$ cat config.mk
export PLATFORM = ihp-sg13g2
export DESIGN_NAME = cmd_script_player_flat
export DESIGN_NICKNAME = d
export VERILOG_FILES = /design/src/rtl/cmd_script_player_if.sv /design/src/rtl/cmd_script_player.sv /design/src/flat_wrapper.sv
export SDC_FILE = /design/constraint.sdc
export NUM_CORES = 1
export LEC_CHECK = 0
export BUFFER_PORTS_ARGS = -buffer_cell sg13g2_buf_2
export CAP_MARGIN = 20
export CELL_PAD_IN_SITES_DETAIL_PLACEMENT = 0
export CELL_PAD_IN_SITES_GLOBAL_PLACEMENT = 1
export CORE_MARGIN = 35
export CORE_UTILIZATION = 57
export DETAILED_ROUTE_END_ITERATION = 8
export HOLD_SLACK_MARGIN = 0.03
export PLACE_DENSITY_LB_ADDON = 0.1
export SLEW_MARGIN = 20
export SYNTH_ARGS = -nofsm -noshare
export SYNTH_HDL_FRONTEND = slang
export SYNTH_SLANG_ARGS = --single-unit
$ cat constraint.sdc
create_clock -name clk -period 3.2 [get_ports clk]
set_clock_uncertainty 0.2 [all_clocks]
set_input_delay 0 -clock clk [delete_from_list [all_inputs] [get_ports clk]]
set_output_delay 0 -clock clk [all_outputs]
set_load 0.02 [all_outputs]
$ cat src/rtl/cmd_script_player_if.sv
// remoteComm command/response handshake between the script player and the link.
interface cmd_script_player_if #(
    parameter int CMD_W  = 16,
    parameter int RESP_W = 8
);
    logic [CMD_W-1:0]  cmd;
    logic              send_cmd;
    logic              cmd_sent;
    logic              resp_rdy;
    logic [RESP_W-1:0] resp;

    modport master (output cmd, send_cmd, input cmd_sent, resp_rdy, resp);
    modport slave  (input cmd, send_cmd, output cmd_sent, resp_rdy, resp);
endinterface

$ cat src/rtl/cmd_script_player.sv
// Replays a loaded script of commands through remoteComm and checks each
// response against the expected byte stored alongside its command.
module cmd_script_player #(
    parameter int DEPTH  = 16,
    parameter int CMD_W  = 16,
    parameter int RESP_W = 8,
    parameter int TO_W   = 26,
    localparam int AW    = $clog2(DEPTH)
) (
    input  logic              clk,
    input  logic              rst_n,
    input  logic              wr_en,
    input  logic [AW-1:0]     wr_addr,
    input  logic [CMD_W-1:0]  wr_cmd,
    input  logic [RESP_W-1:0] wr_exp,
    input  logic [AW:0]       num_cmds,
    input  logic              start,
    input  logic              abort,
    input  logic              stop_on_err,
    cmd_script_player_if.master rc,
    output logic              busy,
    output logic              done,
    output logic              fail,
    output logic              timed_out,
    output logic [AW:0]       pass_cnt,
    output logic [AW:0]       fail_cnt,
    output logic [AW-1:0]     fail_idx
);

    typedef enum logic [2:0] {
        IDLE, FETCH, SEND, WAIT_SENT, WAIT_RESP, NEXT, FIN
    } state_t;

    // Timeout fires on the (2^TO_W - 1)th consecutive wait cycle.
    localparam logic [TO_W-1:0] TO_LAST = {{(TO_W-1){1'b1}}, 1'b0};
    localparam logic [AW:0]     CNT_ONE = (AW+1)'(1);
    localparam logic [AW:0]     CNT_MAX = (AW+1)'(DEPTH);

    state_t state, next_state;

    logic [CMD_W-1:0]  mem_cmd [DEPTH];
    logic [RESP_W-1:0] mem_exp [DEPTH];

    logic [CMD_W-1:0]  rd_cmd;
    logic [RESP_W-1:0] rd_exp;
    logic [AW-1:0]     idx;
    logic [AW:0]       num_q;
    logic [AW:0]       num_clip;
    logic              soe_q;
    logic              ent_fail;
    logic [TO_W-1:0]   to_cnt;

    logic abort_now, to_hit, last, timeout, resp_ok, resp_bad, entry_bad;

    // Condition decode shared by the next-state and datapath logic
    always_comb begin
        num_clip  = (num_cmds > CNT_MAX) ? CNT_MAX : num_cmds;
        abort_now = abort && (state != IDLE);
        to_hit    = (to_cnt == TO_LAST);
        last      = ({1'b0, idx} == (num_q - CNT_ONE));
        timeout   = ((state == WAIT_SENT) && !rc.cmd_sent && to_hit) ||
                    ((state == WAIT_RESP) && !rc.resp_rdy && to_hit);
        resp_ok   = (state == WAIT_RESP) && rc.resp_rdy && (rc.resp == rd_exp);
        resp_bad  = (state == WAIT_RESP) && rc.resp_rdy && (rc.resp != rd_exp);
        entry_bad = timeout || resp_bad;
    end

    // State register
    always_ff @(posedge clk or negedge rst_n) begin
        if (!rst_n) state <= IDLE;
        else        state <= next_state;
    end

    // Next-state logic; abort outranks everything outside IDLE
    always_comb begin
        next_state = state;
        if (abort_now) begin
            next_state = IDLE;
        end else begin
            case (state)
                IDLE:      if (start) next_state = (num_clip == '0) ? FIN : FETCH;
                FETCH:     next_state = SEND;
                SEND:      next_state = WAIT_SENT;
                WAIT_SENT: if (rc.cmd_sent) next_state = WAIT_RESP;
                           else if (to_hit) next_state = NEXT;
                WAIT_RESP: if (rc.resp_rdy || to_hit) next_state = NEXT;
                NEXT:      next_state = ((ent_fail && soe_q) || last) ? FIN : FETCH;
                FIN:       next_state = IDLE;
                default:   next_state = IDLE;
            endcase
        end
    end

    // Outputs decoded from the state register
    always_comb begin
        busy        = (state != IDLE);
        rc.send_cmd = (state == SEND) && !abort;
        done        = (state == FIN) && !abort;
    end

    // The read register doubles as the cmd output, so cmd only changes on a fetch
    assign rc.cmd = rd_cmd;

    // Script RAM write port; writes are dropped during playback
    always_ff @(posedge clk) begin
        if (wr_en && (state == IDLE)) begin
            mem_cmd[wr_addr] <= wr_cmd;
            mem_exp[wr_addr] <= wr_exp;
        end
    end

    // Playback datapath: read register, timeout counter, results; frozen by abort
    always_ff @(posedge clk or negedge rst_n) begin
        if (!rst_n) begin
            rd_cmd    <= '0;
            rd_exp    <= '0;
            idx       <= '0;
            num_q     <= '0;
            soe_q     <= 1'b0;
            ent_fail  <= 1'b0;
            to_cnt    <= '0;
            fail      <= 1'b0;
            timed_out <= 1'b0;
            pass_cnt  <= '0;
            fail_cnt  <= '0;
            fail_idx  <= '0;
        end else if (!abort_now) begin
            if ((state == IDLE) && start) begin
                fail      <= 1'b0;
                timed_out <= 1'b0;
                pass_cnt  <= '0;
                fail_cnt  <= '0;
                fail_idx  <= '0;
                soe_q     <= stop_on_err;
                num_q     <= num_clip;
                idx       <= '0;
            end
            if (state == FETCH) begin
                rd_cmd <= mem_cmd[idx];
                rd_exp <= mem_exp[idx];
            end
            if (state == SEND) ent_fail <= 1'b0;
            if ((state == SEND) || ((state == WAIT_SENT) && rc.cmd_sent))
                to_cnt <= '0;
            else if ((state == WAIT_SENT) || (state == WAIT_RESP))
                to_cnt <= to_cnt + TO_W'(1);
            if (resp_ok) pass_cnt <= pass_cnt + CNT_ONE;
            if (entry_bad) begin
                ent_fail <= 1'b1;
                fail_cnt <= fail_cnt + CNT_ONE;
                fail     <= 1'b1;
                if (!fail) fail_idx <= idx;
            end
            if (timeout) timed_out <= 1'b1;
            if ((state == NEXT) && (next_state == FETCH)) idx <= idx + AW'(1);
        end
    end

endmodule

$ cat src/flat_wrapper.sv
// flat-port wrapper written by rule: the top's interface ports become plain ports
module cmd_script_player_flat 
#(
    parameter int DEPTH  = 16,
    parameter int CMD_W  = 16,
    parameter int RESP_W = 8,
    parameter int TO_W   = 26,
    localparam int AW    = $clog2(DEPTH)
)
  (clk, rst_n, wr_en, wr_addr, wr_cmd, wr_exp, num_cmds, start, abort, stop_on_err, busy, done, fail, timed_out, pass_cnt, fail_cnt, fail_idx, rc_cmd, rc_send_cmd, rc_cmd_sent, rc_resp_rdy, rc_resp);
  cmd_script_player_if #(.CMD_W(CMD_W), .RESP_W(RESP_W)) rc_i ();
  input  logic clk;
  input  logic rst_n;
  input  logic wr_en;
  input  logic [AW-1:0] wr_addr;
  input  logic [CMD_W-1:0] wr_cmd;
  input  logic [RESP_W-1:0] wr_exp;
  input  logic [AW:0] num_cmds;
  input  logic start;
  input  logic abort;
  input  logic stop_on_err;
  output logic busy;
  output logic done;
  output logic fail;
  output logic timed_out;
  output logic [AW:0] pass_cnt;
  output logic [AW:0] fail_cnt;
  output logic [AW-1:0] fail_idx;
  output wire logic [$bits(rc_i.cmd)-1:0] rc_cmd;
  output wire logic [$bits(rc_i.send_cmd)-1:0] rc_send_cmd;
  input wire logic [$bits(rc_i.cmd_sent)-1:0] rc_cmd_sent;
  input wire logic [$bits(rc_i.resp_rdy)-1:0] rc_resp_rdy;
  input wire logic [$bits(rc_i.resp)-1:0] rc_resp;
  assign rc_cmd = rc_i.cmd;
  assign rc_send_cmd = rc_i.send_cmd;
  assign rc_i.cmd_sent = rc_cmd_sent;
  assign rc_i.resp_rdy = rc_resp_rdy;
  assign rc_i.resp = rc_resp;
  cmd_script_player #(.DEPTH(DEPTH), .CMD_W(CMD_W), .RESP_W(RESP_W), .TO_W(TO_W)) u_core (.clk(clk), .rst_n(rst_n), .wr_en(wr_en), .wr_addr(wr_addr), .wr_cmd(wr_cmd), .wr_exp(wr_exp), .num_cmds(num_cmds), .start(start), .abort(abort), .stop_on_err(stop_on_err), .rc(rc_i), .busy(busy), .done(done), .fail(fail), .timed_out(timed_out), .pass_cnt(pass_cnt), .fail_cnt(fail_cnt), .fail_idx(fail_idx));
endmodule
Word level (Yosys, flattened, before mapping)
Memories as Yosys holds them, arrays and structs flattened. A register that Yosys moved wholly into a read port is not among the register bits.
Index checks and enable logic that the tools add are counted.
{"block": "op_classes", "n_mul": 0, "shifts": 0, "eq_ne": 11, "order_cmp": 1, "mux": 26, "n_reduce_logical": 43, "n_div": 0, "n_addsub": 5, "bitwise": 1}
{"operator": "26-bit two-way mux", "n": 2}
{"operator": "26-bit by 1-bit adder with 26-bit output (second input constant)", "n": 1}
{"operator": "26-bit equality test (second input constant)", "n": 1}
{"operator": "3-bit two-way mux", "n": 7}
{"operator": "4-bit two-way mux", "n": 5}
{"operator": "5-bit two-way mux", "n": 4}
{"operator": "3-bit case mux with 6 select lines", "n": 1}
{"operator": "2-bit AND reduction", "n": 8}
{"operator": "1-bit logical AND", "n": 15}
{"operator": "2-bit nonzero test", "n": 6}
{"operator": "5-bit by 1-bit adder with 5-bit output (second input constant)", "n": 2}
{"operator": "3-bit equality test (second input constant)", "n": 3}
{"operator": "8-bit equality test", "n": 1}
{"operator": "8-bit != test", "n": 1}
{"operator": "1-bit two-way mux", "n": 7}
{"operator": "3-bit by 1-bit equality test with 1-bit output (second input constant)", "n": 2}
{"operator": "3-bit by 2-bit equality test with 1-bit output (second input constant)", "n": 2}
{"operator": "1-bit logical OR", "n": 6}
{"operator": "4-bit by 5-bit equality test with 1-bit output", "n": 1}
{"operator": "5-bit > comparator (second input constant)", "n": 1}
{"operator": "1-bit logical NOT", "n": 5}
{"operator": "5-bit logical NOT", "n": 1}
{"operator": "5-bit by 1-bit subtractor with 5-bit output (second input constant)", "n": 1}
{"operator": "4-bit by 1-bit adder with 4-bit output (second input constant)", "n": 1}
{"operator": "3 further kinds", "n": 3}
{"block": "totals", "rom_bits": 0, "latch_bits": 0, "reg_bits": 56, "memories": 2, "input_bits": 49, "mem_bits_rw": 384, "wordCells": 100, "output_inout_bits": 35}
{"memory": "u_core.mem_cmd", "depth": 16, "word_bits": 16, "read_ports": 1, "rd_ports_with_merged_regs": 1, "write_ports": 1, "line_no": "cmd_script_player.sv:41", "rtl": "logic [CMD_W-1:0] mem_cmd [DEPTH];"}
{"memory": "u_core.mem_exp", "depth": 16, "word_bits": 8, "read_ports": 1, "rd_ports_with_merged_regs": 1, "write_ports": 1, "line_no": "cmd_script_player.sv:42", "rtl": "logic [RESP_W-1:0] mem_exp [DEPTH];"}

Depth between registers and ports, before layout
Gate-level depths: netlist of the first run.
{"block": "depth", "ltp_word": 11, "mapped_depth": 11}

Worst setup path before layout of the first run
OpenSTA, ideal clock, no wires.
{"block": "synth_path", "kind": "reg2reg", "start": "reg u_core.idx[0]", "end": "reg u_core.rd_cmd[0] (netlist: u_core.rc.cmd[0]) (read register of u_core.mem_cmd)", "period_less_slack_ns": 1.648, "path_slack_ns": 1.552, "t_required_ns": 2.878, "arrival_ns": 1.326, "stages_incl_launch_ff": 7, "setup_ns": 0.122, "path_cell_list": "dfrbpq_1 buf_1 buf_2 buf_1 mux4_1 mux4_1 mux2_1"}
{"item": "from (decl)", "line_no": "cmd_script_player.sv:46", "rtl": "logic [AW-1:0] idx;"}
{"item": "from (signal assigned)", "line_no": "cmd_script_player.sv:155", "rtl": "if ((state == NEXT) && (next_state == FETCH)) idx <= idx + AW'(1);"}
{"item": "to (decl)", "line_no": "cmd_script_player.sv:44", "rtl": "logic [CMD_W-1:0] rd_cmd;"}

Final worst setup path of the first run
{"block": "layout_path", "start": "reg u_core.rd_exp[4] (read register of u_core.mem_exp)", "end": "reg u_core.fail_cnt[1]"}
{"block": "layout_between", "elab_chain_cells": 5, "elab_cells_between_ends": 6}
{"item": "from (decl)", "line_no": "cmd_script_player.sv:45", "rtl": "logic [RESP_W-1:0] rd_exp;"}
{"item": "8-bit != test (*)", "line_no": "cmd_script_player.sv:64", "rtl": "resp_bad = (state == WAIT_RESP) && rc.resp_rdy && (rc.resp != rd_exp);"}
{"item": "1-bit logical AND (*)", "line_no": "cmd_script_player.sv:64"}
{"item": "1-bit logical OR (*)", "line_no": "cmd_script_player.sv:65", "rtl": "entry_bad = timeout || resp_bad;"}
{"item": "2-bit nonzero test (no source line)"}
{"item": "2-bit AND reduction (no source line)"}
{"item": "to (signal assigned)", "line_no": "cmd_script_player.sv:150", "rtl": "fail_cnt <= fail_cnt + CNT_ONE;"}
{"item": "to (decl)", "line_no": "cmd_script_player.sv:26", "rtl": "output logic [AW:0] fail_cnt,"}
Mark *: on every way between the ends. The rest lies on a longest branch, timed or not.
A chain may end at the register's enable or synchronous reset.

==> results of run 1 <==
-- per-stage QoR --
stage / cell area, µm² / power (mW) / setup slack [ns] / hold WS (ns)
after floorplan: 42100 / 14.6 / 1.55 / -0.103
after global placement: 42600 / 15.4 / 0.925 / -0.0253
after detailed placement: 42600 / 15.5 / 0.920 / -0.0247
after CTS: 47700 / 21.0 / 0.536 / 0.0397
after global routing: 47700 / 21.7 / 0.395 / 0.0657
final: 47700 / 21.0 / 0.531 / 0.0776
-- report_power, final --
| group | switching [mW] | total [mW] | internal [mW] |
|---|---|---|---|
| clock | 1.75 | 5.40 | 3.65 |
| combinational | 1.07 | 3.24 | 2.17 |
| sequential | 0.928 | 12.3 | 11.4 |
| total | 3.75 | 21.0 | 17.2 |
-- cell type report --
type	count	share of cell area, %
Sequential cell	464	47.6
Inverter	18	0.205
Timing Repair Buffer	355	7.53
Tie cell	384	5.84
Multi-Input combinational cell	815	31.2
Clock buffer	81	7.65
-- critical path, delay by kind of cell, from the launching register on --
kind                      cells  cell delay (ns)
DFF                           1             0.18
muxes                         1             0.21
AOI/OAI and AO/OA             3             0.33
xor gates and xnor gates      1             0.11
and+or+nand+nor               1             0.64
buffers and inverters         3             0.87
-- cell usage after synthesis (12+ instances only) --
cell and count:
nor2_1 49, o21ai_1 28, mux2_1 419, nand3_1 19, dfrbpq_1 464, buf_2 33
xor2_1 18, nor3_1 20, mux4_1 120, nand2_1 32, inv_1 18, xnor2_1 13
buf_1 111, nand2b_1 15, buf_4 29, nand4_1 12
-- sequential cells by signal, summed over array words and instances, names as in the netlist --
signal / count
u_core.idx: 4
u_core.to_cnt: 26
u_core.timed_out: 1
u_core.fail_idx: 4
u_core.state: 3
u_core.mem_cmd: 256
u_core.num_q: 5
u_core.fail_cnt: 5
u_core.pass_cnt: 5
u_core.soe_q: 1
u_core.mem_exp: 128
u_core.ent_fail: 1
u_core.fail: 1
u_core.rc.cmd: 16
u_core.rd_exp: 8
-- what timing repair did --
| item | in CTS | in global routing |
|---|---|---|
| setup endpoints to repair | 0 | 0 |
| hold endpoints to repair | 457 | 0 |
| setup buffers | 0 | 0 |
| hold buffers | 91 | 0 |
-- per-layer routing --
metal,part of all wire (%),track usage (%)
Metal2,55,20.1
Metal3,44,13.5
Metal4,1.0,0.0790
Metal5,0.13,0
-- path summary, 6_finish.rpt --
path                            cells after the start  slack, ns                  to
min in group asynchronous                           3       0.18    u_core.to_cnt[0]
worst min register to register                      2       0.09   u_core.to_cnt[13]
worst min-delay path                                6       0.08  u_core.pass_cnt[2]
worst max register to register                      9       0.53  u_core.fail_cnt[1]
worst max-delay path                                9       0.53  u_core.fail_cnt[1]
max in group asynchronous                           5       1.97    u_core.rd_exp[0]
-- logic make-up (layout without fill, tap and decap cells) --
family	Yosys count	in the layout	synth area share (%)
buffers and inverters	193	454	4.25
flip-flops	464	464	57.9
XOR/XNOR	31	31	1.15
AND/OR/NAND/NOR	197	197	4.55
other	1	384	0.0185
multiplexers	539	539	31.0
AO/OA/AOI/OAI	48	48	1.20
==> run_results.csv, run 1 <==
group,metric,value,unit
yosys,postSynthAreaPerCell,26.7,µm²
setup_path,crit_fanout,8,
final_layout,nets,2162,
yosys,synth.ff_latch_count,464,
yosys,yosys_warnings,1,
floorplan,num_tap_cells,0,
clocking,clock_latency,0.40,ns
final_layout,drive_gt1_share,8.83,%
yosys,synthDominantCellAreaShare,57.9,%
floorplan,rows,68,
clocking,clock-sinks,464,
min_path,hp-class,"in -> reg",
detailed_routing,wl_per_cell,33.7,µm
sta,totalNegativeSetupSlack,0,ns
detailed_routing,drt_iter0_markers,468,
grt,grt_max_degree,17,
final_layout,syn_to_final_growth,21.5,%
placement,dp_hpwl,51900,µm
pwr,cellLeakagePower,1610,nW
run_status,status,"complete, but fails checks",
floorplan,core_area,0.0674,mm²
grt,grt_antenna_before_repair,0,
sta,period_share,83.4,%
sta,hold_violations,0,
placement,gp_congestion,0.482,
setup_path,worstPathRequired,3.28,ns
sta,finalMaxSlewViolations,0,
detailed_routing,first_pass_iters,4,
setup_path,path_cells,"xor2_1 > nor4_1 > buf_1 > a21oi_1 > dlygate4sd3_1 > a21oi_2 > buf_1 > mux2_1 > a21o_1",
job,maxCapViolCount,0,
sta,worst_slew_pin_slew,0.767,ns
yosys,ys_seq_area_share,57.9,%
yosys,syn_inst,1473,
min_path,worstHoldStart,"rc_resp[7]",
floorplan,ios,84,
pwr,ir_worst_vdd,7350,µV
placement,placed_cells,1945,
setup_path,crit_path_max_incr_delay,0.64,ns
setup_path,r2r_start,"u_core.rd_exp[4]",
final_layout,final_common_cell,"dfrbpq_1",
detailed_routing,via_per_inst,6.05,
yosys,synth_cell_types,34,
yosys,synth_area,0.0393,mm²
placement,port_buffers,83,
final_layout,post-route-util,70.9,%
clocking,cts_max_path_buffers,3,
clocking,numCtsBuffers,75,
clocking,clock-root-buffer,"buf_8",
floorplan,die_y,333,µm
final_layout,multi_input_comb_area,0.0149,mm²
detailed_routing,route.metal3.wl,31400,µm
detailed_routing,wirelength_metal2,39200,µm
pwr,p_per_area,440,mW/mm²
detailed_routing,route.detailed.drc,0,
final_layout,n_fill_cell,2679,
grt,grt_pass1_vias,14144,
clocking,htreeDepth,4,
sta,max_freq,0.375,GHz
detailed_routing,drtAntennaViolNets,0,
yosys,synth_top_cell_by_area,"dfrbpq_1",
final_layout,diodes,0,
grt,grt_overflow,0,
sta,drv_fanout,1,
clocking,ctsResizeCount,0,
yosys,synth_area_leaders,"dfrbpq_1 (58%), mux2_1 (19%), mux4_1 (12%)",
clocking,clk_pin_slew,0.02,ns
sta,period_minus_slack,2.67,ns
yosys,synth_flop_cell,"dfrbpq_1",
grt,grt_util_all_layers,8.26,%
detailed_routing,vias,12808,
setup_path,cp.arrival,2.75,ns
run_status,violations,"fanout limit",
floorplan,fp.dieW,333,µm
setup_path,crit_path_start_kind,"flop",
setup_path,crit_start,"u_core.rd_exp[4]",
setup_path,path_common_cell,"buf_1",
final_layout,fin_cells,2117,
final_layout,layout.area.seq,0.0227,mm²
sta,relSlewSlack,69.4,%
detailed_routing,drt-total-wl,71300,µm
sta,rsz0062_at_grt,"no",
clocking,cts_tree,"built",
sta,setup_viol,0,
final_layout,layout_common_cells,"dfrbpq_1 (464), mux2_1 (419), tiehi (384)",
grt,grt_pass1_wl,107000,µm
floorplan,start_util,58.3,%
setup_path,cpMaxStageDelayCell,"nor4_1",
floorplan,die-area,0.111,mm²
setup_path,setup.worst_path.end_class,"flop",
detailed_routing,wl_metal4,717,µm
setup_path,critPathKind,"reg -> reg",
Note: power is estimated with default switching activity, not from simulation.
==> inputs of run 2 (changes only) <==
--- a/config.mk
+++ b/config.mk
@@ -10,7 +10,7 @@
 export CELL_PAD_IN_SITES_DETAIL_PLACEMENT = 0
 export CELL_PAD_IN_SITES_GLOBAL_PLACEMENT = 1
 export CORE_MARGIN = 35
-export CORE_UTILIZATION = 57
+export CORE_UTILIZATION = 53
 export DETAILED_ROUTE_END_ITERATION = 8
 export HOLD_SLACK_MARGIN = 0.03
 export PLACE_DENSITY_LB_ADDON = 0.1
==> constraint.sdc (replaced) <==
create_clock -name clk -period 2.48 [get_ports clk]
set_clock_uncertainty 0.2 [all_clocks]
set_input_delay 0 -clock clk [delete_from_list [all_inputs] [get_ports clk]]
set_output_delay 0 -clock clk [all_outputs]
set_load 0.02 [all_outputs]
==> run 2 against run 1 <==
The run still ends with fanout limit unresolved. Count of clock-buffer cells in the layout did not move. Critical path type unchanged. Die area rose by 5.9%. Cell count rose by 0.61%. Final area rose by 0.61%. Critical endpoint is now u_core.mem_cmd[8][7]. Hold slack got worse by 0.031 ns. First-iteration DRC count rose by 0.43%. Flip-flop and latch count did not move.
==> run_results.csv, run 2 (synthesis gave the netlist of run 1 again) <==
group,metric,value,unit
final_layout,layout_common_cells,"dfrbpq_1 (464), mux2_1 (419), tiehi (384)",
detailed_routing,via_per_inst,6.03,
clocking,numCtsBuffers,75,
grt,grt_antenna_before_repair,0,
sta,setup_viol,0,
clocking,htreeDepth,4,
final_layout,fin_cells,2130,
sta,period_minus_slack,2.35,ns
clocking,clock_latency,0.40,ns
grt,grt_pass1_vias,13891,
sta,rsz0062_at_grt,"yes",
setup_path,rrSetupSlack,0.13,ns
floorplan,core_area,0.0730,mm²
setup_path,cp.arrival,2.44,ns
clocking,clock-sinks,464,
setup_path,worstPathRequired,2.56,ns
floorplan,die_y,342,µm
floorplan,rows,71,
sta,period_share,94.9,%
setup_path,path_cells,"inv_1 > and3_1 > nand3b_1 > dlygate4sd3_1 > nand2b_1 > buf_1 > mux2_1",
placement,gp_congestion,0.469,
grt,grt_max_degree,17,
final_layout,largest_register,"u_core.mem_cmd",
detailed_routing,vias,12849,
floorplan,ios,84,
final_layout,diodes,0,
grt,grt_overflow,0,
sta,relSlewSlack,75.8,%
run_status,violations,"fanout limit",
detailed_routing,drt-total-wl,71600,µm
pwr,p_per_area,563,mW/mm²
detailed_routing,route.detailed.drc,0,
detailed_routing,drt_iter0_markers,470,
floorplan,die-area,0.117,mm²
final_layout,largest_reg_flops,256,
grt,grt_pass1_wl,106000,µm
run_status,status,"complete, but fails checks",
setup_path,crit_fanout,8,
setup_path,setup.worst_path.end_class,"flop",
floorplan,fp.dieW,342,µm
sta,hold_violations,0,
pwr,ir_worst_vdd,10900,µV
final_layout,final_common_cell,"dfrbpq_1",
final_layout,top_regs,"u_core.mem_cmd (256), u_core.mem_exp (128), u_core.to_cnt (26)",
final_layout,syn_to_final_growth,22.3,%
detailed_routing,drtAntennaViolNets,0,
setup_path,crit_path_max_incr_delay,0.46,ns
placement,placed_cells,1954,
clocking,clk_pin_slew,0.03,ns
floorplan,start_util,53.8,%
clocking,cts_max_path_buffers,3,
sta,finalMaxSlewViolations,0,
setup_path,cpMaxStageDelayCell,"dlygate4sd3_1",
job,maxCapViolCount,0,
placement,dp_hpwl,52200,µm
sta,worst_slew_pin_slew,0.608,ns
detailed_routing,first_pass_iters,5,
pwr,cellLeakagePower,1940,nW
min_path,hp-class,"in -> reg",
clocking,cts_tree,"built",
final_layout,nets,2175,
clocking,clock-root-buffer,"buf_8",
placement,port_buffers,83,
floorplan,num_tap_cells,0,
final_layout,post-route-util,65.8,%
sta,max_freq,0.425,GHz
detailed_routing,wl_per_cell,33.6,µm
setup_path,critPathKind,"reg -> reg",
grt,grt_util_all_layers,7.83,%
sta,drv_fanout,1,
final_layout,drive_gt1_share,10.3,%
setup_path,crit_path_start_kind,"flop",
==> run 2: changes by cell type in the layout (fill, tap and decap cells not counted) <==
cell           change
buf_8              +6
buf_4              +6
dlygate4sd3_1      +2
buf_2             +19
buf_1             -20
nor2_2             +1
nor2_1             -1
==> run 2: final cells by class <==
cell class / count / area [µm²]
fillers: 3179 / 25000
flip-flops and latches: 464 / 22700
multi-input cells: 815 / 14900
repair buffers: 368 / 3880
clock buffers: 81 / 3650
tie cells: 384 / 2790
inverters: 18 / 98.0
==> run 2: per-stage QoR <==
| step | setup TNS [ns] | setup WS [ns] | hold WS [ns] | instance area [µm²] | total power, mW |
|---|---|---|---|---|---|
| floorplan | 0 | 0.832 | -0.103 | 42100 | 18.8 |
| global placement | 0 | 0.396 | -0.0270 | 42800 | 19.9 |
| detailed placement | 0 | 0.362 | -0.0237 | 42800 | 20.0 |
| CTS | 0 | 0.0604 | 0.0371 | 48000 | 27.1 |
| global route | -0.0211 | -0.0178 | 0.0694 | 48000 | 28.0 |
| finish | 0 | 0.126 | 0.0464 | 48000 | 27.0 |
==> run 2: timing repair <==
item,in CTS,in global routing
setup buffers,0,2
hold endpoints to repair,460,0
hold buffers,93,0
resized for setup,0,2
endpoints found under the setup margin,0,9
==> run 2: path summary, 6_finish.rpt <==
kind | startpoint | end | cells after the start
worst max-delay path | u_core.state[2] | u_core.mem_cmd[8][7] | 7
worst min-delay path | rc_resp[7] | u_core.pass_cnt[2] | 6
worst max register to register | u_core.state[2] | u_core.mem_cmd[8][7] | 7
worst min register to register | u_core.to_cnt[21] | u_core.to_cnt[21] | 2
max in group asynchronous | rst_n | u_core.rc.cmd[10] | 4
min in group asynchronous | rst_n | u_core.rc.cmd[0] | 3
==> run 2: power breakdown <==
part | switching (mW) | internal [mW]
Clock | 2.29 | 4.71
Combinational | 1.35 | 2.82
Sequential | 1.14 | 14.7
Total | 4.77 | 22.3
==> run 2: routing by layer <==
| layer | vias to the layer above | global-route usage (%) | routed length, µm |
|---|---|---|---|
| Metal5 | - | 0 | 0 |
| Metal4 | 0 | 0.0535 | 981 |
| Metal3 | 142 | 12.8 | 31800 |
| Metal2 | 5972 | 19.0 | 38700 |
| Metal1 | 6735 | - | - |
==> run 2: worst max-delay path: cells and delay by family, from the launching register on <==
kind          cells  cell delay (ns)
buf+inv           3             0.91
simple gates      3             0.68
flops             1             0.22
mux               1             0.20
